The PDK used here is ASAP7 with modified .lib files: the timing, capacitance and power values were changed, while the .lef, .gds and wire RC files are unchanged. All results below are for the modified .lib, and differ from what the original PDK gives.

[src/rtl/pattern_sequencer_pkg.sv]
// Shared types for the pattern sequencer: FSM state encoding and mode codes.
package pattern_sequencer_pkg;

    typedef enum logic [1:0] {
        ST_IDLE  = 2'd0,
        ST_RUN   = 2'd1,
        ST_PAUSE = 2'd2
    } state_t;

    // Mode codes; 2'b11 is not listed and behaves like LOOP.
    localparam logic [1:0] ONE_SHOT = 2'b00;
    localparam logic [1:0] LOOP     = 2'b01;
    localparam logic [1:0] BOUNCE   = 2'b10;

endpackage

[src/rtl/step_timer.sv]
// Step prescaler: counts 0..div while run is high and flags the terminal
// count with tick, then wraps to 0. Holding run low freezes the count.
module step_timer #(
    parameter int DIV_W = 24
) (
    input  logic             clk,
    input  logic             rst_n,
    input  logic             clr,
    input  logic             run,
    input  logic [DIV_W-1:0] div,
    output logic             tick
);

    logic [DIV_W-1:0] cnt;

    // Terminal count is combinational so the owner can act on it this cycle.
    assign tick = run && (cnt == div);

    // Count register: clear wins over run; frozen while run is low.
    always_ff @(posedge clk or negedge rst_n) begin
        if (!rst_n) begin
            cnt <= '0;
        end else if (clr) begin
            cnt <= '0;
        end else if (run) begin
            cnt <= tick ? '0 : cnt + 1'b1;
        end
    end

endmodule

[src/rtl/pattern_sequencer.sv]
// Pattern sequencer: walks an external ROM address in one-shot, loop or
// bounce order at a programmable step rate and drives the ROM data to led.
// The ROM has one clock of read latency, so every address load is tracked
// through a two-stage flag and led updates two clocks after addr changes.
module pattern_sequencer
    import pattern_sequencer_pkg::*;
#(
    parameter int WIDTH    = 4,
    parameter int MEM_ADDR = 3,
    parameter int DIV_W    = 24
) (
    input  logic                clk,
    input  logic                rst_n,
    input  logic                start,
    input  logic                stop,
    input  logic                en,
    input  logic [1:0]          mode,
    input  logic [DIV_W-1:0]    step_div,
    output logic [MEM_ADDR-1:0] addr,
    input  logic [WIDTH-1:0]    rom_data,
    output logic [WIDTH-1:0]    led,
    output logic                busy,
    output logic                done,
    output logic [1:0]          dbg_state
);

    localparam logic [MEM_ADDR-1:0] ADDR_MAX = '1;

    state_t           state;
    logic [1:0]       mode_q;
    logic [DIV_W-1:0] div_q;
    logic             dir_down;
    logic             rd_req;   // addr was loaded last edge; ROM reads it now
    logic             rd_cap;   // ROM data for that load is on rom_data now
    logic             tick;
    logic             timer_clr;
    logic             timer_run;

    // Prescaler restarts on any start/stop and only advances in RUN.
    assign timer_clr = start | stop;
    assign timer_run = (state == ST_RUN);

    step_timer #(.DIV_W(DIV_W)) u_step_timer (
        .clk   (clk),
        .rst_n (rst_n),
        .clr   (timer_clr),
        .run   (timer_run),
        .div   (div_q),
        .tick  (tick)
    );

    assign busy      = (state != ST_IDLE);
    assign dbg_state = state;

    // Control FSM, address stepping and read-pipeline tracking; stop beats start.
    always_ff @(posedge clk or negedge rst_n) begin
        if (!rst_n) begin
            state    <= ST_IDLE;
            mode_q   <= ONE_SHOT;
            div_q    <= '0;
            addr     <= '0;
            dir_down <= 1'b0;
            done     <= 1'b0;
            rd_req   <= 1'b0;
            rd_cap   <= 1'b0;
        end else begin
            done   <= 1'b0;
            rd_req <= 1'b0;
            rd_cap <= rd_req;
            if (stop) begin
                state  <= ST_IDLE;
                rd_req <= 1'b0;
                rd_cap <= 1'b0;
            end else if (start) begin
                state    <= ST_RUN;
                mode_q   <= mode;
                div_q    <= step_div;
                addr     <= '0;
                dir_down <= 1'b0;
                rd_req   <= 1'b1;
            end else begin
                case (state)
                    ST_RUN: begin
                        if (!en) begin
                            state <= ST_PAUSE;
                        end
                        // A tick in the cycle en drops is still honoured.
                        if (tick) begin
                            if (mode_q == ONE_SHOT) begin
                                if (addr == ADDR_MAX) begin
                                    done  <= 1'b1;
                                    state <= ST_IDLE;
                                end else begin
                                    addr   <= addr + 1'b1;
                                    rd_req <= 1'b1;
                                end
                            end else if (mode_q == BOUNCE) begin
                                rd_req <= 1'b1;
                                if (!dir_down) begin
                                    if (addr == ADDR_MAX) begin
                                        addr     <= addr - 1'b1;
                                        dir_down <= 1'b1;
                                    end else begin
                                        addr <= addr + 1'b1;
                                    end
                                end else begin
                                    if (addr == '0) begin
                                        addr     <= addr + 1'b1;
                                        dir_down <= 1'b0;
                                    end else begin
                                        addr <= addr - 1'b1;
                                    end
                                end
                            end else begin
                                // LOOP and the unused code: natural wrap max->0.
                                addr   <= addr + 1'b1;
                                rd_req <= 1'b1;
                            end
                        end
                    end
                    ST_PAUSE: begin
                        if (en) begin
                            state <= ST_RUN;
                        end
                    end
                    default: begin
                    end
                endcase
            end
        end
    end

    // LED register: capture ROM data when a tracked read lands, unless stopping.
    always_ff @(posedge clk or negedge rst_n) begin
        if (!rst_n) begin
            led <= '0;
        end else if (rd_cap && !stop) begin
            led <= rom_data;
        end
    end

endmodule

[config.mk]
export PLATFORM = asap7
export DESIGN_NAME = pattern_sequencer
export DESIGN_NICKNAME = d
export VERILOG_FILES = /design/src/rtl/pattern_sequencer_pkg.sv /design/src/rtl/step_timer.sv /design/src/rtl/pattern_sequencer.sv
export SDC_FILE = /design/constraint.sdc
export NUM_CORES = 1
export LEC_CHECK = 0
export ABC_AREA = 1
export BUFFER_PORTS_ARGS = -buffer_cell BUFx2_ASAP7_75t_R
export CAP_MARGIN = 20
export CORE_UTILIZATION = 52
export CORNER = TC
export CTS_CLUSTER_SIZE = 16
export DETAILED_ROUTE_END_ITERATION = 7
export GPL_TIMING_DRIVEN = 0
export PLACE_DENSITY = 0.77
export SYNTH_ARGS = -nofsm -noshare
export SYNTH_HDL_FRONTEND = slang
export SYNTH_SLANG_ARGS = --single-unit
export TC_NLDM_LIB_FILES = /design/modified/asap7sc7p5t_AO_RVT_TT_nldm_211120.lib /design/modified/asap7sc7p5t_INVBUF_RVT_TT_nldm_220122.lib /design/modified/asap7sc7p5t_OA_RVT_TT_nldm_211120.lib /design/modified/asap7sc7p5t_SIMPLE_RVT_TT_nldm_211120.lib /design/modified/asap7sc7p5t_SEQ_RVT_TT_nldm_220123.lib
[constraint.sdc]
# times in ps, capacitances in fF
create_clock -name clk -period 342 [get_ports clk]
set_input_delay 17.1 -clock clk [delete_from_list [all_inputs] [get_ports clk]]
set_output_delay 17.1 -clock clk [all_outputs]
set_load 5 [all_outputs]
[asap7_excerpts/config.mk]
# From asap7/config.mk (excerpt)
# The design's config.mk overrides what is set with ?=.
export DONT_USE_CELLS          = *x1p*_ASAP7* *xp*_ASAP7*
export DONT_USE_CELLS          += SDF* ICG*
export PLACE_DENSITY ?= 0.60
export MIN_ROUTING_LAYER       ?= M2
export MIN_CLK_ROUTING_LAYER   ?= M4
export MAX_ROUTING_LAYER       ?= M7
[asap7_excerpts/tech.lef]
# From asap7/lef/asap7_tech_1x_201209.lef (excerpt)
LAYER M1
  TYPE ROUTING ;
  DIRECTION VERTICAL ;
  PITCH 0.036 ;
  WIDTH 0.018 ;
END M1
LAYER M2
  TYPE ROUTING ;
  DIRECTION HORIZONTAL ;
  WIDTH 0.018 ;
  PITCH 0.045 0.036 ;
END M2
LAYER M3
  TYPE ROUTING ;
  DIRECTION VERTICAL ;
  PITCH 0.036 ;
  WIDTH 0.018 ;
END M3
LAYER M4
  TYPE ROUTING ;
  DIRECTION HORIZONTAL ;
  PITCH 0.048 ;
  WIDTH 0.024 ;
END M4
LAYER M5
  TYPE ROUTING ;
  DIRECTION VERTICAL ;
  PITCH 0.048 ;
  WIDTH 0.024 ;
END M5
LAYER M6
  TYPE ROUTING ;
  DIRECTION HORIZONTAL ;
  PITCH 0.064 ;
  WIDTH 0.032 ;
END M6
LAYER M7
  TYPE ROUTING ;
  DIRECTION VERTICAL ;
  PITCH 0.064 ;
  WIDTH 0.032 ;
  TYPE ROUTING ;
  DIRECTION VERTICAL ;
END M7
# From asap7/lef/asap7sc7p5t_28_R_1x_220121a.lef (excerpt)
SITE asap7sc7p5t
  CLASS CORE ;
  SIZE 0.054 BY 0.270 ;
END asap7sc7p5t
[asap7_excerpts/setRC.tcl]
# From asap7/setRC.tcl (excerpt)
# Resistance in kohm and capacitance in fF, per um of wire. Final timing uses extracted values instead.
set_layer_rc -layer M2 -resistance 4.62311E-02 -capacitance 1.84542E-01
set_layer_rc -layer M3 -resistance 3.63251E-02 -capacitance 1.53955E-01
set_layer_rc -layer M4 -resistance 2.03083E-02 -capacitance 1.89434E-01
set_layer_rc -layer M5 -resistance 1.93005E-02 -capacitance 1.71593E-01
set_layer_rc -layer M6 -resistance 1.18619E-02 -capacitance 1.76146E-01
set_layer_rc -layer M7 -resistance 1.25311E-02 -capacitance 1.47030E-01
set_wire_rc -signal -resistance 3.23151E-02 -capacitance 1.73323E-01
set_wire_rc -clock -resistance 5.13971E-02 -capacitance 1.44549E-01
[asap7_excerpts/modified/cells.lib]
/* modified .lib (not the original values) */
/* Excerpt of the modified library that the flow read. Cells: for some kinds of gate, the type with
   the most total area after synthesis (run 1). Some cells of the worst setup path after synthesis
   (run 1) are included. Delay tables are given for some arcs of that path, cut to the rows and
   columns near its slews and loads. The other tables are samples, cut to their first index points.
   Units and nominal conditions, the same in each file, are given once. Other cells, attributes and
   tables are omitted. */
/* /design/modified/asap7sc7p5t_AO_RVT_TT_nldm_211120.lib (modified) */
library (asap7sc7p5t_AO_RVT_TT_nldm_211120) {
  delay_model : table_lookup;
  capacitive_load_unit (1,ff);
  leakage_power_unit : "1pW";
  time_unit : "1ps";
  voltage_unit : "1V";
  nom_voltage : 0.7;
  lu_table_template (delay_template_7x7_x1) {
    variable_1 : input_net_transition;
    variable_2 : total_output_net_capacitance;
  }
  power_lut_template (power_template_7x7_x1) {
    variable_1 : input_transition_time;
    variable_2 : total_output_net_capacitance;
  }
  cell (AO21x1_ASAP7_75t_R) {
    area : 0.08748;
    leakage_power () {
      value : 100.706;
    }
    pin (Y) {
      direction : output;
      function : "(A1 * A2) + (B)";
      max_capacitance : 46.08;
      timing () {
        related_pin : "A1";
        timing_sense : positive_unate;
        timing_type : combinational;
        cell_rise (delay_template_7x7_x1) {
          index_1 ("5, 10");
          index_2 ("0.72, 1.44, 2.88");
          values ( \
            "12.2848, 14.696, 19.0774", \
            "13.1011, 15.5111, 19.8885" \
          );
        }
      }
      internal_power () {
        related_pin : "B";
        when : "(!A1 * !A2)";
        rise_power (power_template_7x7_x1) {
          index_1 ("5, 10, 20");
          index_2 ("0.72, 1.44, 2.88");
          values ( \
            "0.0849005, 0.0883058, 0.0910938", \
            "0.0814061, 0.0846191, 0.0875095", \
            "0.0779822, 0.0806901, 0.0843377" \
          );
        }
      }
    }
    pin (A1) {
      direction : input;
      capacitance : 0.600507;
      rise_capacitance : 0.600507;
      fall_capacitance : 0.591277;
    }
    pin (A2) {
      direction : input;
      capacitance : 0.615622;
      rise_capacitance : 0.615622;
      fall_capacitance : 0.615179;
    }
    pin (B) {
      direction : input;
      capacitance : 0.616396;
      rise_capacitance : 0.609671;
      fall_capacitance : 0.616396;
    }
  }
}
/* /design/modified/asap7sc7p5t_INVBUF_RVT_TT_nldm_220122.lib (modified) */
library (asap7sc7p5t_INVBUF_RVT_TT_nldm_211120) {
  lu_table_template (delay_template_7x7_x1) {
    variable_1 : input_net_transition;
    variable_2 : total_output_net_capacitance;
  }
  cell (BUFx2_ASAP7_75t_R) {
    area : 0.0729;
    leakage_power () {
      value : 64.1202;
    }
    pin (Y) {
      direction : output;
      function : "A";
      max_capacitance : 92.16;
    }
    pin (A) {
      direction : input;
      capacitance : 0.673192;
      rise_capacitance : 0.673192;
      fall_capacitance : 0.67313;
    }
  }
  cell (BUFx6f_ASAP7_75t_R) {
    area : 0.1458;
    pin (Y) {
      direction : output;
      function : "A";
      max_capacitance : 184.32;
      timing () {
        related_pin : "A";
        timing_sense : positive_unate;
        timing_type : combinational;
        cell_rise (delay_template_7x7_x1) {
          index_1 ("10, 20");
          index_2 ("2.88, 5.76, 11.52");
          values ( \
            "9.68774, 11.1135, 13.626", \
            "11.638, 13.058, 15.5601" \
          );
        }
      }
    }
    pin (A) {
      direction : input;
      capacitance : 1.51562;
      rise_capacitance : 1.51413;
      fall_capacitance : 1.51562;
    }
  }
  cell (INVx1_ASAP7_75t_R) {
    area : 0.04374;
    leakage_power () {
      value : 48.6009;
    }
    pin (Y) {
      direction : output;
      function : "!A";
      max_capacitance : 46.08;
    }
    pin (A) {
      direction : input;
      capacitance : 0.836903;
      rise_capacitance : 0.836903;
      fall_capacitance : 0.836523;
    }
  }
  cell (INVx4_ASAP7_75t_R) {
    area : 0.08748;
    pin (Y) {
      direction : output;
      function : "!A";
      max_capacitance : 184.32;
      timing () {
        related_pin : "A";
        timing_sense : negative_unate;
        timing_type : combinational;
        cell_rise (delay_template_7x7_x1) {
          index_1 ("40, 80, 160");
          index_2 ("2.88, 5.76");
          values ( \
            "12.2706, 16.5693", \
            "16.509, 22.4006", \
            "22.26, 30.4997" \
          );
        }
      }
    }
    pin (A) {
      direction : input;
      capacitance : 3.15421;
      rise_capacitance : 3.15374;
      fall_capacitance : 3.15421;
    }
  }
}
/* /design/modified/asap7sc7p5t_OA_RVT_TT_nldm_211120.lib (modified) */
library (asap7sc7p5t_OA_RVT_TT_nldm_211120) {
  lu_table_template (delay_template_7x7_x1) {
    variable_1 : input_net_transition;
    variable_2 : total_output_net_capacitance;
  }
  cell (OAI21x1_ASAP7_75t_R) {
    area : 0.11664;
    pin (Y) {
      direction : output;
      function : "(!A1 * !A2) + (!B)";
      max_capacitance : 46.08;
      timing () {
        related_pin : "A1";
        timing_sense : negative_unate;
        timing_type : combinational;
        cell_fall (delay_template_7x7_x1) {
          index_1 ("10, 20, 40");
          index_2 ("11.52, 23.04, 46.08");
          values ( \
            "25.4496, 46.3652, 88.1747", \
            "27.0271, 47.9656, 89.703", \
            "30.0986, 51.0381, 92.7597" \
          );
        }
      }
    }
    pin (A1) {
      direction : input;
      capacitance : 1.29038;
      rise_capacitance : 1.29038;
      fall_capacitance : 1.27258;
    }
    pin (A2) {
      direction : input;
      capacitance : 1.1049;
      rise_capacitance : 1.1049;
      fall_capacitance : 1.10481;
    }
    pin (B) {
      direction : input;
      capacitance : 1.4508;
      rise_capacitance : 1.44832;
      fall_capacitance : 1.4508;
    }
  }
  cell (OAI22x1_ASAP7_75t_R) {
    area : 0.1458;
    leakage_power () {
      value : 131.958;
    }
    pin (Y) {
      direction : output;
      function : "(!A1 * !A2) + (!B1 * !B2)";
      max_capacitance : 46.08;
    }
    pin (A1) {
      direction : input;
      capacitance : 1.24151;
      rise_capacitance : 1.2229;
      fall_capacitance : 1.24151;
    }
    pin (A2) {
      direction : input;
      capacitance : 1.40151;
      rise_capacitance : 1.40151;
      fall_capacitance : 1.3993;
    }
    pin (B1) {
      direction : input;
      capacitance : 1.13535;
      rise_capacitance : 1.1334;
      fall_capacitance : 1.13535;
    }
    pin (B2) {
      direction : input;
      capacitance : 1.30128;
      rise_capacitance : 1.30128;
      fall_capacitance : 1.28331;
    }
  }
}
/* /design/modified/asap7sc7p5t_SIMPLE_RVT_TT_nldm_211120.lib (modified) */
library (asap7sc7p5t_SIMPLE_RVT_TT_nldm_211120) {
  lu_table_template (delay_template_7x7_x1) {
    variable_1 : input_net_transition;
    variable_2 : total_output_net_capacitance;
  }
  power_lut_template (power_template_7x7_x1) {
    variable_1 : input_transition_time;
    variable_2 : total_output_net_capacitance;
  }
  cell (AND3x1_ASAP7_75t_R) {
    area : 0.08748;
    leakage_power () {
      value : 78.5928;
    }
    pin (Y) {
      direction : output;
      function : "(A * B * C)";
      max_capacitance : 46.08;
      timing () {
        related_pin : "A";
        timing_sense : positive_unate;
        timing_type : combinational;
        cell_rise (delay_template_7x7_x1) {
          index_1 ("5, 10");
          index_2 ("0.72, 1.44");
          values ( \
            "21.4651, 25.1719", \
            "22.735, 26.4881" \
          );
        }
      }
    }
    pin (A) {
      direction : input;
      capacitance : 0.542575;
      rise_capacitance : 0.541974;
      fall_capacitance : 0.542575;
    }
    pin (B) {
      direction : input;
      capacitance : 0.508774;
      rise_capacitance : 0.508774;
      fall_capacitance : 0.497813;
    }
    pin (C) {
      direction : input;
      capacitance : 0.508107;
      rise_capacitance : 0.508107;
      fall_capacitance : 0.496135;
    }
  }
  cell (NAND2x1_ASAP7_75t_R) {
    area : 0.08748;
    leakage_power () {
      value : 40.1436;
    }
    pin (Y) {
      direction : output;
      function : "(!A) + (!B)";
      max_capacitance : 46.08;
      timing () {
        related_pin : "A";
        timing_sense : negative_unate;
        timing_type : combinational;
        cell_rise (delay_template_7x7_x1) {
          index_1 ("10, 20");
          index_2 ("0.72, 1.44");
          values ( \
            "12.4553, 15.6086", \
            "16.2232, 19.3171" \
          );
        }
      }
    }
    pin (A) {
      direction : input;
      capacitance : 1.0793;
      rise_capacitance : 1.0793;
      fall_capacitance : 1.03983;
    }
    pin (B) {
      direction : input;
      capacitance : 1.07946;
      rise_capacitance : 1.07784;
      fall_capacitance : 1.07946;
    }
  }
  cell (NOR2x1_ASAP7_75t_R) {
    area : 0.08748;
    leakage_power () {
      value : 59.9058;
    }
    pin (Y) {
      direction : output;
      function : "(!A * !B)";
      max_capacitance : 46.08;
      timing () {
        related_pin : "B";
        timing_sense : negative_unate;
        timing_type : combinational;
        cell_fall (delay_template_7x7_x1) {
          index_1 ("10, 20");
          index_2 ("0.72, 1.44");
          values ( \
            "7.79237, 9.92586", \
            "10.0466, 12.7573" \
          );
        }
      }
      internal_power () {
        related_pin : "B";
        rise_power (power_template_7x7_x1) {
          index_1 ("5, 10, 20");
          index_2 ("0.72, 1.44");
          values ( \
            "0.175622, 0.179064", \
            "0.170054, 0.175351", \
            "0.166231, 0.169053" \
          );
        }
      }
    }
    pin (A) {
      direction : input;
      capacitance : 1.3218;
      rise_capacitance : 1.27214;
      fall_capacitance : 1.3218;
    }
    pin (B) {
      direction : input;
      capacitance : 1.34268;
      rise_capacitance : 1.34268;
      fall_capacitance : 1.33942;
    }
  }
  cell (OR3x1_ASAP7_75t_R) {
    area : 0.08748;
    leakage_power () {
      value : 85.9443;
    }
    pin (Y) {
      direction : output;
      function : "(A) + (B) + (C)";
      max_capacitance : 46.08;
      timing () {
        related_pin : "A";
        timing_sense : positive_unate;
        timing_type : combinational;
        cell_rise (delay_template_7x7_x1) {
          index_1 ("5, 10, 20");
          index_2 ("0.72, 1.44");
          values ( \
            "9.97853, 12.2737", \
            "11.2353, 13.5262", \
            "13.3915, 15.688" \
          );
        }
      }
    }
    pin (A) {
      direction : input;
      capacitance : 0.63883;
      rise_capacitance : 0.63883;
      fall_capacitance : 0.636565;
    }
    pin (B) {
      direction : input;
      capacitance : 0.597307;
      rise_capacitance : 0.585082;
      fall_capacitance : 0.597307;
    }
    pin (C) {
      direction : input;
      capacitance : 0.597616;
      rise_capacitance : 0.584251;
      fall_capacitance : 0.597616;
    }
  }
  cell (TIEHIx1_ASAP7_75t_R) {
    area : 0.04374;
    leakage_power () {
      value : 0.640088;
    }
    pin (H) {
      direction : output;
      function : "1";
    }
  }
  cell (XOR2x2_ASAP7_75t_R) {
    area : 0.16038;
    leakage_power () {
      value : 162.721;
    }
    pin (Y) {
      direction : output;
      function : "(A * !B) + (!A * B)";
      max_capacitance : 92.16;
      timing () {
        related_pin : "A";
        timing_sense : positive_unate;
        timing_type : combinational;
        when : "!B";
        cell_rise (delay_template_7x7_x1) {
          index_1 ("5, 10");
          index_2 ("1.44, 2.88, 5.76");
          values ( \
            "23.2933, 27.2437, 34.0141", \
            "24.5131, 28.4608, 35.2311" \
          );
        }
      }
    }
    pin (A) {
      direction : input;
      capacitance : 0.874795;
      rise_capacitance : 0.79719;
      fall_capacitance : 0.874795;
    }
    pin (B) {
      direction : input;
      capacitance : 0.923429;
      rise_capacitance : 0.923429;
      fall_capacitance : 0.91612;
    }
  }
}
/* /design/modified/asap7sc7p5t_SEQ_RVT_TT_nldm_220123.lib (modified) */
library (asap7sc7p5t_SEQ_RVT_TT_nldm_220123) {
  lu_table_template (delay_template_7x7) {
    variable_1 : input_net_transition;
    variable_2 : total_output_net_capacitance;
  }
  power_lut_template (passive_power_template_7x1) {
    variable_1 : input_transition_time;
  }
  cell (DFFASRHQNx1_ASAP7_75t_R) {
    area : 0.37908;
    leakage_power () {
      value : 233.73;
    }
    pin (QN) {
      direction : output;
      function : "IQN";
      max_capacitance : 46.08;
      timing () {
        related_pin : "CLK";
        timing_sense : non_unate;
        timing_type : rising_edge;
        cell_rise (delay_template_7x7) {
          index_1 ("5, 10");
          index_2 ("5.76, 11.52, 23.04");
          values ( \
            "56.1672, 73.4048, 106.068", \
            "57.3953, 74.6331, 107.295" \
          );
        }
      }
    }
    pin (CLK) {
      direction : input;
      capacitance : 0.657317;
      rise_capacitance : 0.657317;
      fall_capacitance : 0.654756;
      internal_power () {
        when : "(!D * !RESETN * !SETN * !QN)";
        rise_power (passive_power_template_7x1) {
          index_1 ("5, 10, 20");
          values ( \
            "0.248323, 0.24562, 0.241082" \
          );
        }
      }
    }
    pin (D) {
      direction : input;
      capacitance : 0.797584;
      rise_capacitance : 0.797584;
      fall_capacitance : 0.793432;
    }
    pin (RESETN) {
      direction : input;
      capacitance : 1.0505;
      rise_capacitance : 1.0505;
      fall_capacitance : 1.047;
    }
    pin (SETN) {
      direction : input;
      capacitance : 1.53282;
      rise_capacitance : 1.52968;
      fall_capacitance : 1.53282;
    }
    ff (IQN,IQNN) {
      clear : "!SETN";
      clocked_on : "CLK";
      next_state : "!D";
      preset : "!RESETN";
    }
  }
}
Results with the modified .lib:
Word level (Yosys, flattened, before mapping):

Index checks and enable logic that the tools add are counted.
Widths: inputs -> output; s select.

* register bits after elaboration: 63
* bits in latches: 0
* bits of input ports: 35
* bits in writable memories: 0
* word-level logic and storage cells: 78
* memory bits (read-only): 0
* memories kept: 0
* output and inout bits: 11

* equality and inequality tests: 8
* bitwise gates (word level): 2
* $mul: 0
* shift operators: 0
* $lt $le $gt $ge: 0
* mux-type cells: 40
* reductions and logical operators: 15
* add/subtract/negate cells: 3
* divide/modulo/power cells: 0

Operator list (number)
* $mux 24: 3
* $mux 3: 9
* $add 24x1->24 const B: 1
* $eq 24x24->1: 1
* $mux 1: 20
* $mux 2: 7
* $reduce_bool 2->1: 5
* $reduce_and 5->1: 1
* $eq 2x2->1 const B: 2
* $ne 4x4->1 const B: 1
* $pmux 2 s2: 1
* $reduce_and 2->1: 2
* $reduce_and 4->1: 1
* $reduce_bool 4->1: 1
* $add 3x1->3 const B: 1
* $eq 3x3->1 const B: 1
* $logic_not 3->1: 1
* $ne 3x3->1 const B: 1
* $sub 3x1->3 const B: 1
* $eq 2x1->1 const B: 1
* $logic_and 1x1->1: 2
* $logic_not 2->1: 1
* $ne 2x2->1 const B: 1
* $logic_not 1->1: 1
* other kinds (2): 2

Depth between registers and ports, before layout:

Gate-level depths: netlist (run 1).

* depth in word-level cells: 8
* gate-level depth with buffers: 12
* gate-level depth less buffers: 10

Hierarchy:

From an unflattened synthesis (run 1), not the netlist that was laid out.

* cells, all modules: 470
* area, all modules: 61.805 sq um

By module, submodules not included
* step_timer: times used 1, sequential area each 9.098 sq um, cells each 255, area each 32.543 sq um
* pattern_sequencer: times used 1, sequential area each 14.784 sq um, cells each 215, area each 29.262 sq um

Worst setup path before layout (run 1):

OpenSTA, ideal clock, no wires.

* path type: reg2reg
* start: register u_step_timer.cnt[3]
* end: register u_step_timer.cnt[10]
* cell stages (with the launch flop): 11
* slack: 91.0 ps
* period minus slack after synthesis: 251.0 ps
* buffers on the path: 1
* data arrival time: 235.2 ps
* data required time: 326.1 ps
* setup time: 15.9 ps
* cell sequence: DFFASRHQNx1 > INVx1 > OAI22x1 > NOR2x1 > NAND2x1 > NOR2x1 > NAND2x1 > OAI21x1 > INVx4 > BUFx6f > AND3x1

* longest elaborated chain between the ends: 5
* elaborated cells between the ends (all ways): 6
* classes of those cells: add/sub (1); eq/ne (1); mux (3); reduce/logical (1)

RTL lines
* start: declaration: RTL line step_timer.sv:14 `logic [DIV_W-1:0] cnt;`
* start signal: assignment: RTL line step_timer.sv:26 `cnt <= tick ? '0 : cnt + 1'b1;`
* parallel branches: the longest is 2 deep, another holds $add 24x1->24
* $mux 24 *: RTL line step_timer.sv:26
* $mux 24 *: RTL line step_timer.sv:25 `end else if (run) begin`
* $mux 24 *: RTL line step_timer.sv:23 `end else if (clr) begin`

Every way passes the cells marked *. The select of a mux whose other input is x is not followed.
A chain may end at the register's enable or synchronous reset.

Final worst setup path (run 1):

* start: register u_step_timer.cnt[3]
* end: register u_step_timer.cnt[14]

The elaborated chain is that of the path after synthesis.

The excerpt's cells in the synthesized netlist (run 1):

Instances and area
* DFFASRHQNx1: number 63, area of all instances 23.882 sq um
* NOR2x1: number 75, area of all instances 6.561 sq um
* AO21x1: number 45, area of all instances 3.937 sq um
* OR3x1: number 40, area of all instances 3.499 sq um
* OAI22x1: number 17, area of all instances 2.479 sq um
* INVx1: number 55, area of all instances 2.406 sq um
* NAND2x1: number 27, area of all instances 2.362 sq um
* XOR2x2: number 14, area of all instances 2.245 sq um
* OAI21x1: number 19, area of all instances 2.216 sq um
* AND3x1: number 20, area of all instances 1.750 sq um
* BUFx2: number 9, area of all instances 0.656 sq um
* BUFx6f: number 3, area of all instances 0.437 sq um
* INVx4: number 1, area of all instances 0.087 sq um
* TIEHIx1: number 1, area of all instances 0.044 sq um
* types not in the excerpt (19): number 63, area of all instances 7.377 sq um
* all cells: number 452, area of all instances 59.938 sq um

Cell delays on the worst setup path before layout (run 1):

OpenSTA, ideal clock, no wires.

* path type: reg2reg
* clock arrival at the launching flip-flop: 0.0 ps

Arcs
* DFFASRHQNx1: pins CLK -> QN, transitions rise -> rise, input slew 0.0 ps, fanout 6, load capacitance 5.77 fF, arc delay 55.0 ps
* INVx1: pins A -> Y, transitions rise -> fall, input slew 45.0 ps, fanout 2, load capacitance 2.47 fF, arc delay 19.4 ps
* OAI22x1: pins B1 -> Y, transitions fall -> rise, input slew 21.8 ps, fanout 1, load capacitance 1.27 fF, arc delay 12.0 ps
* NOR2x1: pins A -> Y, transitions rise -> fall, input slew 18.7 ps, fanout 1, load capacitance 1.04 fF, arc delay 12.4 ps
* NAND2x1: pins A -> Y, transitions fall -> rise, input slew 12.6 ps, fanout 1, load capacitance 1.34 fF, arc delay 16.2 ps
* NOR2x1: pins B -> Y, transitions rise -> fall, input slew 19.8 ps, fanout 1, load capacitance 1.08 fF, arc delay 11.3 ps
* NAND2x1: pins B -> Y, transitions fall -> rise, input slew 12.9 ps, fanout 3, load capacitance 3.45 fF, arc delay 23.0 ps
* OAI21x1: pins A1 -> Y, transitions rise -> fall, input slew 38.6 ps, fanout 9, load capacitance 13.14 fF, arc delay 32.8 ps
* INVx4: pins A -> Y, transitions fall -> rise, input slew 54.4 ps, fanout 7, load capacitance 4.73 fF, arc delay 16.9 ps
* BUFx6f: pins A -> Y, transitions rise -> rise, input slew 19.5 ps, fanout 10, load capacitance 6.69 fF, arc delay 13.4 ps
* AND3x1: pins A -> Y, transitions rise -> rise, input slew 8.4 ps, fanout 1, load capacitance 0.80 fF, arc delay 22.7 ps

* data arrival time: 235.2 ps
* data required time: 326.1 ps
* slack: 91.0 ps

Results with the modified .lib:
==> run_results.csv, run 1 <==
group,metric,value,unit
sta,clock-skew-final,3.49,ps
routing,initialDrtViolationCount,71,
setup_path,start_kind,"flip-flop",
logic_synthesis,dominant_combinational_cell_family_by_area_after_synthesis,"simple AND/OR/NAND/NOR gates",
logic_synthesis,synth_xor_xnor_area_share,4.57,%
finish,fin_util,64.4,%
logic_synthesis,yosys.area_share.adder,0,%
setup_path,r2r_setup_slack,54,ps
grt,global_route.overflow_total,0,
routing,drcViolationCount,0,
sta,hold_slack,1.46,ps
routing,vias,4489,
logic_synthesis,netlist_area,59.9,µm²
sta,period_minus_slack,288,ps
finish,areaGrowthSynthToFinish,21.0,%
cts,cts_tree,"built",
logic_synthesis,synth_top_area_share,39.8,%
sta,timing.setup.tns,0,ps
routing,m3RoutedLength,629,µm
routing,drt-total-wl,1230,µm
logic_synthesis,share_of_the_yosys_chip_area_belonging_to_registers,39.8,%
cts,clkSinkCount,63,
place,io_buffers,45,
routing,topRoutingLayerUsed,"M5",
logic_synthesis,ys_ff_latch,63,
setup_path,ff2ff_path_depth,10,
setup_path,endpoint_kind,"flip-flop",
setup_path,critical_path_arrival,313,ps
cts,buffer_cell_driving_the_clock_tree_root,"BUFx4",
cts,clk_pin_slew,16,ps
logic_synthesis,syn_inst,452,
routing,drt_first_pass_iters,4,
routing,drt-vias-per-instance,6.55,
cts,worstSkewPairLatency,38,ps
cts,h_tree_depth,3,
finish,finish.instance_area,72.5,µm²
sta,slew-limit-headroom,66.5,%
finish,layout-drive-gt1-share,25.5,%
run,max-cap-violations,0,
logic_synthesis,yosysTopAreaCell,"DFFASRHQNx1",
cts,deepest_clock_path_buffer_count,2,
power,power.leakage,34.7,nW
finish,fillers,602,
sta,setup_viol,0,
setup_path,timing.setup.critical_path_class,"flip-flop to flip-flop",
sta,max_freq,3470,MHz
worst_hold_path,startpoint_of_the_most_critical_hold_path,"step_div[12]",
logic_synthesis,syn_avg_cell_area,0.133,µm²
die,initial_cell_density_of_the_core,53.2,%
grt,grt_start_max_net_pins,37,
sta,max_slew.worst_pin.slew,107,ps
cts,cts_made_buffers,9,
finish,finalNetCount,637,
worst_hold_path,hp-class,"input pin to flip-flop",
sta,finalCritPeriodShare,84.2,%
die,core,113,µm²
setup_path,crit_fanout,10,
grt,global_route_wire_length_before_repair,1990,µm
logic_synthesis,yosysWarningCount,1,
routing,routed_wire_length_per_instance,1.79,µm
finish,most_common_cell_after_layout_fill_and_taps_aside,"BUFx2",
routing,final_antenna_net_count,0,
outcome,run_status,"completed",
worst_hold_path,worstHoldPathCells,3,
die,io_pins,46,
logic_synthesis,post_synth_and_or_nand_nor_area_fraction,29.3,%
finish,leading_cell_types_in_the_layout_fill_and_taps_excluded,"BUFx2, NOR2x1, DFFASRHQNx1, TIEHIx1, INVx1",
die,die_h,12.7,µm
sta,rsz0062_at_grt,"no",
place,placed_cell_area,68.6,µm²
logic_synthesis,synthTopCellsByArea,"DFFASRHQNx1, NOR2x1, AO21x1, OR3x1, OAI22x1",
logic_synthesis,synth_cell_types,33,
setup_path,rr_startpoint,"u_step_timer.cnt[3]$_DFFE_PN0P_",
routing,detailroute.wirelength.m4,101,µm
grt,grt_util_all_layers,9.55,%
sta,finalHoldViolations,0,
grt,vias_in_the_first_global_route,4146,
sta,maxSlewViolCount,0,
setup_path,critical_path.reg2reg.endpoint,"u_step_timer.cnt[14]$_DFFE_PN0P_",
die,std_cell_rows,39,
die,die_x_extent,12.7,µm
die,dieArea,162,µm²
power,peakVddDrop,4600,µV
place,place_hpwl,977,µm
worst_hold_path,hold-path-endpoint,"div_q[12]$_DFFE_PN0P_",
finish,antennaDiodeCount,0,
setup_path,required_time_of_the_critical_path,367,ps
logic_synthesis,fraction_of_the_mapped_netlist_area_in_compound_gates,19.3,%
power,power.density,7450,mW/mm²
place,gp_congestion,0.645,
routing,drt-m2-wl,468,µm
==> per-stage QoR <==
stage	total power [W]	instances	setup WS, ps
detailed placement	0.000345	638	57.5
CTS	0.000539	682	59.3
global placement	0.000341	637	61.0
finish	0.000540	685	53.9
floorplan	0.000308	514	91.0
global route	0.000556	685	47.0
==> layer usage <==
metal / vias to the layer above / track usage, %
M7: - / 0
M6: 0 / 0
M5: 0 / 2.90
M4: 40 / 2.25
M3: 289 / 19.9
M2: 2424 / 21.6
M1: 1736 / -
==> critical path, stage by stage, from the launching register on <==
cell,delay [ps]
DFFASRHQNx1,63
INVx1,23
OAI22x1,13
NOR2x1,13
NAND2x1,17
NOR2x1,13
NAND2x1,25
OAI21x1,34
INVx4,23
BUFx6f,15
AND3x1,25
==> area by class of cell <==
cell class	count	area (µm²)	area share, %
Buffer	15	1.36	1.87
Sequential cell	63	23.9	32.9
Clock buffer	14	1.46	2.01
Timing Repair Buffer	77	5.98	8.24
Tie cell	63	2.76	3.80
Multi-Input combinational cell	313	31.9	44.0
Inverter	60	2.77	3.82
Clock inverter	2	0.146	0.201
Tap cell	78	2.27	3.14
==> cells in the mapped netlist <==
library cell	n
NOR2x1	75
DFFASRHQNx1	63
INVx1	55
AO21x1	45
OR3x1	40
NAND2x1	27
AND3x1	20
OAI21x1	19
OAI22x1	17
XOR2x2	14
OR2x2	10
BUFx2	9
OR4x1	9
AOI21x1	5
NOR3x1	5
OA21x2	5
AND2x2	3
AO22x1	3
AOI211x1	3
BUFx3	3
BUFx6f	3
INVx2	3
NOR2x2	3
OA211x2	3
XNOR2x2	2
AO31x2	1
AOI221x1	1
AOI22x1	1
INVx4	1
INVx5	1
OR3x2	1
TIEHIx1	1
XNOR2x1	1
==> report_power, final <==
| part | switching, W | internal [W] |
|---|---|---|
| Combinational | 0.0000958 | 0.0000702 |
| Sequential | 0.0000263 | 0.000158 |
| Clock | 0.000101 | 0.0000885 |
| Total | 0.000223 | 0.000317 |
==> worst max path at each step <==
| stage | from | to | slack, ps |
|---|---|---|---|
| 3_3_place_gp | u_step_timer.cnt[3]$_DFFE_PN0P_ | u_step_timer.cnt[15]$_DFFE_PN0P_ | 61 |
| 5_1_grt | u_step_timer.cnt[3]$_DFFE_PN0P_ | u_step_timer.cnt[15]$_DFFE_PN0P_ | 47 |
| 2_1_floorplan | u_step_timer.cnt[3]$_DFFE_PN0P_ | u_step_timer.cnt[10]$_DFFE_PN0P_ | 91 |
| 3_5_place_dp | u_step_timer.cnt[3]$_DFFE_PN0P_ | u_step_timer.cnt[10]$_DFFE_PN0P_ | 58 |
| 6_report | u_step_timer.cnt[3]$_DFFE_PN0P_ | u_step_timer.cnt[14]$_DFFE_PN0P_ | 54 |
| 4_1_cts | u_step_timer.cnt[3]$_DFFE_PN0P_ | u_step_timer.cnt[10]$_DFFE_PN0P_ | 59 |
==> timing repair <==
action                                 4_1_cts  5_1_grt
resized for setup                            0        0
hold buffers                                28        3
setup buffers                                0        0
endpoints found under the hold margin       36        3
==> flip-flops by register name, summed over array words and instances, names as in the netlist <==
name              cells
rd_cap                1
led                   4
mode_q                2
rd_req                1
div_q                24
dbg_state             2
done                  1
dir_down              1
u_step_timer.cnt     24
addr                  3
==> kinds of logic after synthesis <==
group,Yosys count
compound gates,103
xor+xnor,17
buf+inv,75
flops,63
other cells,1
simple gates,193
(Power assumes the default switching activity.)
==> run 2, diff against run 1 <==
clock period = 280 ps   (was 342 ps; I/O delays follow)
Results with the modified .lib:
==> run 2 against run 1 <==
  * The flow now finishes with violations (negative hold slack)
  * Hold slack worse by 2.5 ps
  * Design area up 2.6%
  * Power is 24% higher
  * Critical path type unchanged
  * Highest routed layer is now M7
==> run_results.csv, run 2 (synthesis gave the netlist of run 1 again) <==
group,metric,value,unit
finish,fillers,577,
sta,finalHoldViolations,2,
setup_path,cpMaxStageDelayCell,"DFFASRHQNx1",
power,sequentialPowerShare,33.7,%
setup_path,crit_family,"simple AND/OR/NAND/NOR gates",
finish,area_occupied_by_multi_input_gates,31.9,µm²
power,peakVddDrop,5640,µV
routing,m3RoutedLength,661,µm
grt,global_route_wire_length_before_repair,2060,µm
die,io_pins,46,
outcome,failed_checks,"negative hold slack",
die,core,113,µm²
worst_hold_path,hp-class,"input pin to async pin",
finish,areaGrowthSynthToFinish,24.1,%
grt,vias_in_the_first_global_route,4277,
sta,finalCritPeriodShare,92.5,%
finish,antennaDiodeCount,0,
cts,worstSkewPairLatency,39,ps
finish,layout-drive-gt1-share,28.6,%
cts,clkSinkCount,63,
routing,vias,4622,
power,total_power,0.000668,W
die,dieArea,162,µm²
sta,hold_slack,-0.999,ps
place,io_buffers,45,
setup_path,start_kind,"flip-flop",
grt,grt_start_max_net_pins,37,
finish,leading_cell_types_in_the_layout_fill_and_taps_excluded,"BUFx2, NOR2x1, DFFASRHQNx1, TIEHIx1, INVx1",
finish,top_regs,"div_q x24, u_step_timer.cnt x24, led x4",
die,die_h,12.7,µm
sta,period_minus_slack,259,ps
power,power.leakage,35.5,nW
sta,slew-limit-headroom,65.6,%
grt,global_route.overflow_total,0,
setup_path,crit_fanout,8,
routing,initialDrtViolationCount,62,
setup_path,critical_path_arrival,284,ps
power,cellInternalPower,0.000392,W
routing,drt-m2-wl,466,µm
run,max-cap-violations,0,
place,place_hpwl,977,µm
power,p_sw,0.000275,W
routing,drcViolationCount,0,
routing,drt_first_pass_iters,4,
die,initial_cell_density_of_the_core,53.2,%
place,placed_cells,638,
cts,deepest_clock_path_buffer_count,2,
die,std_cell_rows,39,
routing,drt-vias-per-instance,6.51,
power,switching_share,41.2,%
outcome,run_status,"finished with violations",
sta,max_slew.worst_pin.slew,110,ps
sta,setup_viol,0,
grt,grt_util_all_layers,9.92,%
routing,detailroute.wirelength.m4,118,µm
finish,fin_util,66.1,%
setup_path,crit_chain,"NOR2x2, NOR2x2, OR3x1, BUFx3, NOR2x2, NAND2x1, NOR2x1, AOI21x1, OA21x2",
finish,finalNetCount,662,
setup_path,worst-path-buf-inv,1,
power,power.share.clock,34.7,%
die,die_x_extent,12.7,µm
setup_path,max_stage_delay,62,ps
cts,clk_pin_slew,15,ps
routing,final_antenna_net_count,0,
routing,drt-total-wl,1280,µm
cts,buffer_cell_driving_the_clock_tree_root,"BUFx4",
power,power.density,8980,mW/mm²
finish,most_common_cell_after_layout_fill_and_taps_aside,"BUFx2",
finish,seq_area,23.9,µm²
setup_path,crit_path_frequent_cell,"NOR2x2",
sta,max_freq,3860,MHz
cts,cts_made_buffers,9,
setup_path,endpoint_kind,"flip-flop",
sta,clock-skew-final,3.70,ps
sta,rsz0062_at_grt,"no",
place,gp_congestion,0.645,
setup_path,timing.setup.critical_path_class,"flip-flop to flip-flop",
power,power.share.combinational,31.6,%
sta,maxSlewViolCount,0,
routing,routed_wire_length_per_instance,1.80,µm
finish,finalNonFillerCells,710,
cts,cts_tree,"built",
cts,h_tree_depth,3,
setup_path,required_time_of_the_critical_path,305,ps
run 2: metal layers:
layer | vias up | track usage (%) | share of wire [%]
M5 | 3 | 2.90 | 2.3
M1 | 1786 | - | -
M6 | 2 | 0 | 0
M3 | 308 | 20.9 | 52
M4 | 43 | 2.34 | 9.2
M7 | - | 0 | 0.078
M2 | 2480 | 22.3 | 36
run 2: path summary, 6_finish.rpt:
path	start	end	slack, ps	cells after the start
max reg2reg	dbg_state[0]$_DFFE_PN0P_	u_step_timer.cnt[22]$_DFFE_PN0P_	21	9
max	dbg_state[0]$_DFFE_PN0P_	u_step_timer.cnt[22]$_DFFE_PN0P_	21	9
max in group asynchronous	rst_n	div_q[15]$_DFFE_PN0P_	208	3
min reg2reg	rd_req$_DFF_PN0_	rd_cap$_DFF_PN0_	40	1
min in group clk	rom_data[2]	led[2]$_DFFE_PN0P_	2	3
min	rst_n	led[1]$_DFFE_PN0P_	-1	2
run 2: what timing repair did:
item,CTS,global route
endpoints found under the hold margin,54,0
gates resized for setup,0,1
setup buffers,1,0
pin swaps,1,0
hold buffers,55,0
endpoints found under the setup margin,6,1
run 2: area by class of cell:
cell class,instances,area share (%)
Buffer,15,1.82
Clock buffer,14,1.96
Clock inverter,2,0.196
Inverter,60,3.72
Multi-Input combinational cell,313,42.9
Sequential cell,63,32.1
Tap cell,78,3.06
Tie cell,63,3.70
Timing Repair Buffer,102,10.5
run 2: power by group through the flow:
stage / Sequential, W / Combinational, W / Clock, W
finish: 0.000225 / 0.000211 / 0.000232
global route: 0.000227 / 0.000220 / 0.000241
CTS: 0.000225 / 0.000209 / 0.000233
detailed placement: 0.000229 / 0.000193 / 0
global placement: 0.000228 / 0.000189 / 0
floorplan: 0.000224 / 0.000152 / 0
run 2: per-stage QoR:
step           setup TNS [ps]  area (µm²)  worst slack (ps)
2_1_floorplan               0        62.7              29.0
3_3_place_gp            -3.89        68.2             -1.05
3_5_place_dp            -18.5        68.6             -4.49
4_1_cts                     0        74.3              13.8
5_1_grt                     0        74.4              11.2
6_report                    0        74.4              21.0
==> run 3, diff against run 2 <==
CELL_PAD_IN_SITES_DETAIL_PLACEMENT = 1   (was default)
CELL_PAD_IN_SITES_GLOBAL_PLACEMENT = 1   (was default)
CORE_UTILIZATION = 48   (was 52)
PLACE_DENSITY = 0.86   (was 0.77)
Results with the modified .lib:
==> run 3 against run 2 <==
  * The flow now finishes without violations
  * Utilization down 5.6 points
  * Non-clock buffer count up 1
  * Routed wire length up 22%
  * Global-route usage up 1.3 points
  * Cell count up 0.70%
==> run_results.csv, run 3 (synthesis gave the netlist of run 1 again) <==
group,metric,value,unit
outcome,run_status,"completed",
sta,period_minus_slack,268,ps
setup_path,crit_family,"simple AND/OR/NAND/NOR gates",
setup_path,crit_fanout,10,
finish,most_common_cell_after_layout_fill_and_taps_aside,"BUFx2",
cts,worstSkewPairLatency,40,ps
grt,global_route_wire_length_before_repair,2450,µm
place,gp_congestion,0.626,
setup_path,critical_path_arrival,292,ps
finish,antennaDiodeCount,0,
worst_hold_path,hp-class,"input pin to flip-flop",
worst_hold_path,startpoint_of_the_most_critical_hold_path,"rom_data[3]",
power,peakVddDrop,5790,µV
setup_path,timing.setup.critical_path_class,"flip-flop to flip-flop",
finish,finalNetCount,663,
sta,slew-limit-headroom,62.2,%
die,initial_cell_density_of_the_core,48.7,%
cts,h_tree_depth,3,
finish,leading_cell_types_in_the_layout_fill_and_taps_excluded,"BUFx2, NOR2x1, DFFASRHQNx1, TIEHIx1, INVx1",
setup_path,rr_startpoint,"u_step_timer.cnt[3]$_DFFE_PN0P_",
setup_path,required_time_of_the_critical_path,304,ps
cts,cts_tree,"built",
sta,clock-skew-final,4.43,ps
place,place_hpwl,1090,µm
grt,vias_in_the_first_global_route,4645,
cts,deepest_clock_path_buffer_count,2,
setup_path,cpMaxStageDelayCell,"DFFASRHQNx1",
setup_path,ff2ff_path_depth,10,
sta,max_slew.worst_pin.slew,121,ps
die,std_cell_rows,41,
routing,drt-total-wl,1560,µm
setup_path,r2r_setup_slack,12,ps
setup_path,start_kind,"flip-flop",
finish,fillers,958,
sta,max_freq,3740,MHz
routing,routed_wire_length_per_instance,2.18,µm
worst_hold_path,worstHoldPathCells,3,
cts,cts_made_buffers,9,
die,dieArea,174,µm²
grt,grt_util_all_layers,11.2,%
place,io_buffers,45,
sta,finalHoldViolations,0,
sta,setup_viol,0,
sta,timing.final.ws_setup,12.3,ps
sta,maxSlewViolCount,0,
power,power.density,8870,mW/mm²
finish,top_regs,"div_q x24, u_step_timer.cnt x24, led x4",
setup_path,worst-path-buf-inv,3,
grt,global_route.overflow_total,0,
routing,vias,4833,
cts,clkSinkCount,63,
sta,finalCritPeriodShare,95.6,%
place,dpl_worst_slack,-8.32,ps
routing,drt_first_pass_iters,4,
routing,final_antenna_net_count,0,
routing,drt-vias-per-instance,6.76,
die,core,123,µm²
setup_path,max_stage_delay,63,ps
routing,drcViolationCount,0,
finish,areaGrowthSynthToFinish,24.2,%
setup_path,critical_path.reg2reg.endpoint,"u_step_timer.cnt[12]$_DFFE_PN0P_",
worst_hold_path,hold-path-endpoint,"led[3]$_DFFE_PN0P_",
routing,initialDrtViolationCount,88,
run,max-cap-violations,0,
cts,clk_pin_slew,17,ps
grt,grt_start_max_net_pins,37,
power,power.leakage,35.5,nW
sta,rsz0062_at_grt,"no",
setup_path,crit_chain,"INVx1, OAI22x1, NOR2x1, NAND2x1, NOR2x1, NAND2x1, OAI21x1, INVx4, BUFx6f, AND3x1",
setup_path,endpoint_kind,"flip-flop",
die,die_x_extent,13.2,µm
finish,finish.instance_area,74.4,µm²
cts,buffer_cell_driving_the_clock_tree_root,"BUFx4",
die,die_h,13.2,µm
die,io_pins,46,
finish,layout-drive-gt1-share,28.8,%
place,placed_cell_area,68.8,µm²
[run 3: cell count changes in the layout (fill, tap and decap cells not counted), sizes merged]
cell / before / now
INV: 62 / 64
BUF: 131 / 130
[run 3: worst max-delay path by stage]
| stage | startpoint | end | cells past startpoint | slack (ps) |
|---|---|---|---|---|
| after detailed placement | u_step_timer.cnt[3]$_DFFE_PN0P_ | u_step_timer.cnt[12]$_DFFE_PN0P_ | 10 | -8 |
| after global routing | dbg_state[0]$_DFFE_PN0P_ | u_step_timer.cnt[22]$_DFFE_PN0P_ | 9 | 6 |
| after CTS | dbg_state[0]$_DFFE_PN0P_ | u_step_timer.cnt[22]$_DFFE_PN0P_ | 9 | 9 |
| final | u_step_timer.cnt[3]$_DFFE_PN0P_ | u_step_timer.cnt[12]$_DFFE_PN0P_ | 10 | 12 |
| after global placement | u_step_timer.cnt[3]$_DFFE_PN0P_ | u_step_timer.cnt[15]$_DFFE_PN0P_ | 10 | -4 |
| after floorplan | u_step_timer.cnt[3]$_DFFE_PN0P_ | u_step_timer.cnt[10]$_DFFE_PN0P_ | 10 | 29 |
[run 3: worst min-delay path, stage by stage]
cell,delay (ps)
BUFx2,9
AND3x1,14
AO21x1,13
[run 3: timing repair]
item / CTS / global route
endpoints found under the hold margin: 54 / 2
gates resized for setup: 0 / 1
pin swaps: 1 / 0
hold buffers: 55 / 1
setup endpoints to repair: 8 / 1
setup buffers: 1 / 0
[run 3: layer usage]
metal	routed length, µm	track usage [%]	share of wire [%]	vias to the layer above
M5	46	3.30	3.0	0
M3	843	24.9	54	283
M4	124	2.70	8.0	38
M1	-	-	-	1788
M7	0	0	0	-
M2	543	23.5	35	2724
M6	0	0	0	0
[run 3: layout make-up]
type / count / area, µm² / area share (%)
clock buffer: 12 / 1.22 / 1.65
tie: 63 / 2.76 / 3.70
sequential: 63 / 23.9 / 32.1
buffer: 15 / 1.36 / 1.82
inverter: 60 / 2.77 / 3.72
timing repair buffer: 103 / 7.89 / 10.6
tap: 82 / 2.39 / 3.21
clock inverter: 4 / 0.233 / 0.313
multi-input combinational: 313 / 31.9 / 42.9
[run 3: report_power, final]
part	internal (W)	switching [W]
clock network	0.0000933	0.000126
logic	0.0000915	0.000123
registers	0.000193	0.0000332
[run 3: stage by stage]
stage	TNS (ps)	hold slack, ps	utilization, %	std cells	power (W)
after floorplan	0	-1.03	-	514	0.000377
after global placement	-20.2	28.6	55.5	641	0.000417
after detailed placement	-35.9	29.1	55.8	642	0.000423
after CTS	0	0.596	60.3	714	0.000653
after global routing	0	0.265	60.5	715	0.000681
final	0	0.760	60.5	715	0.000660
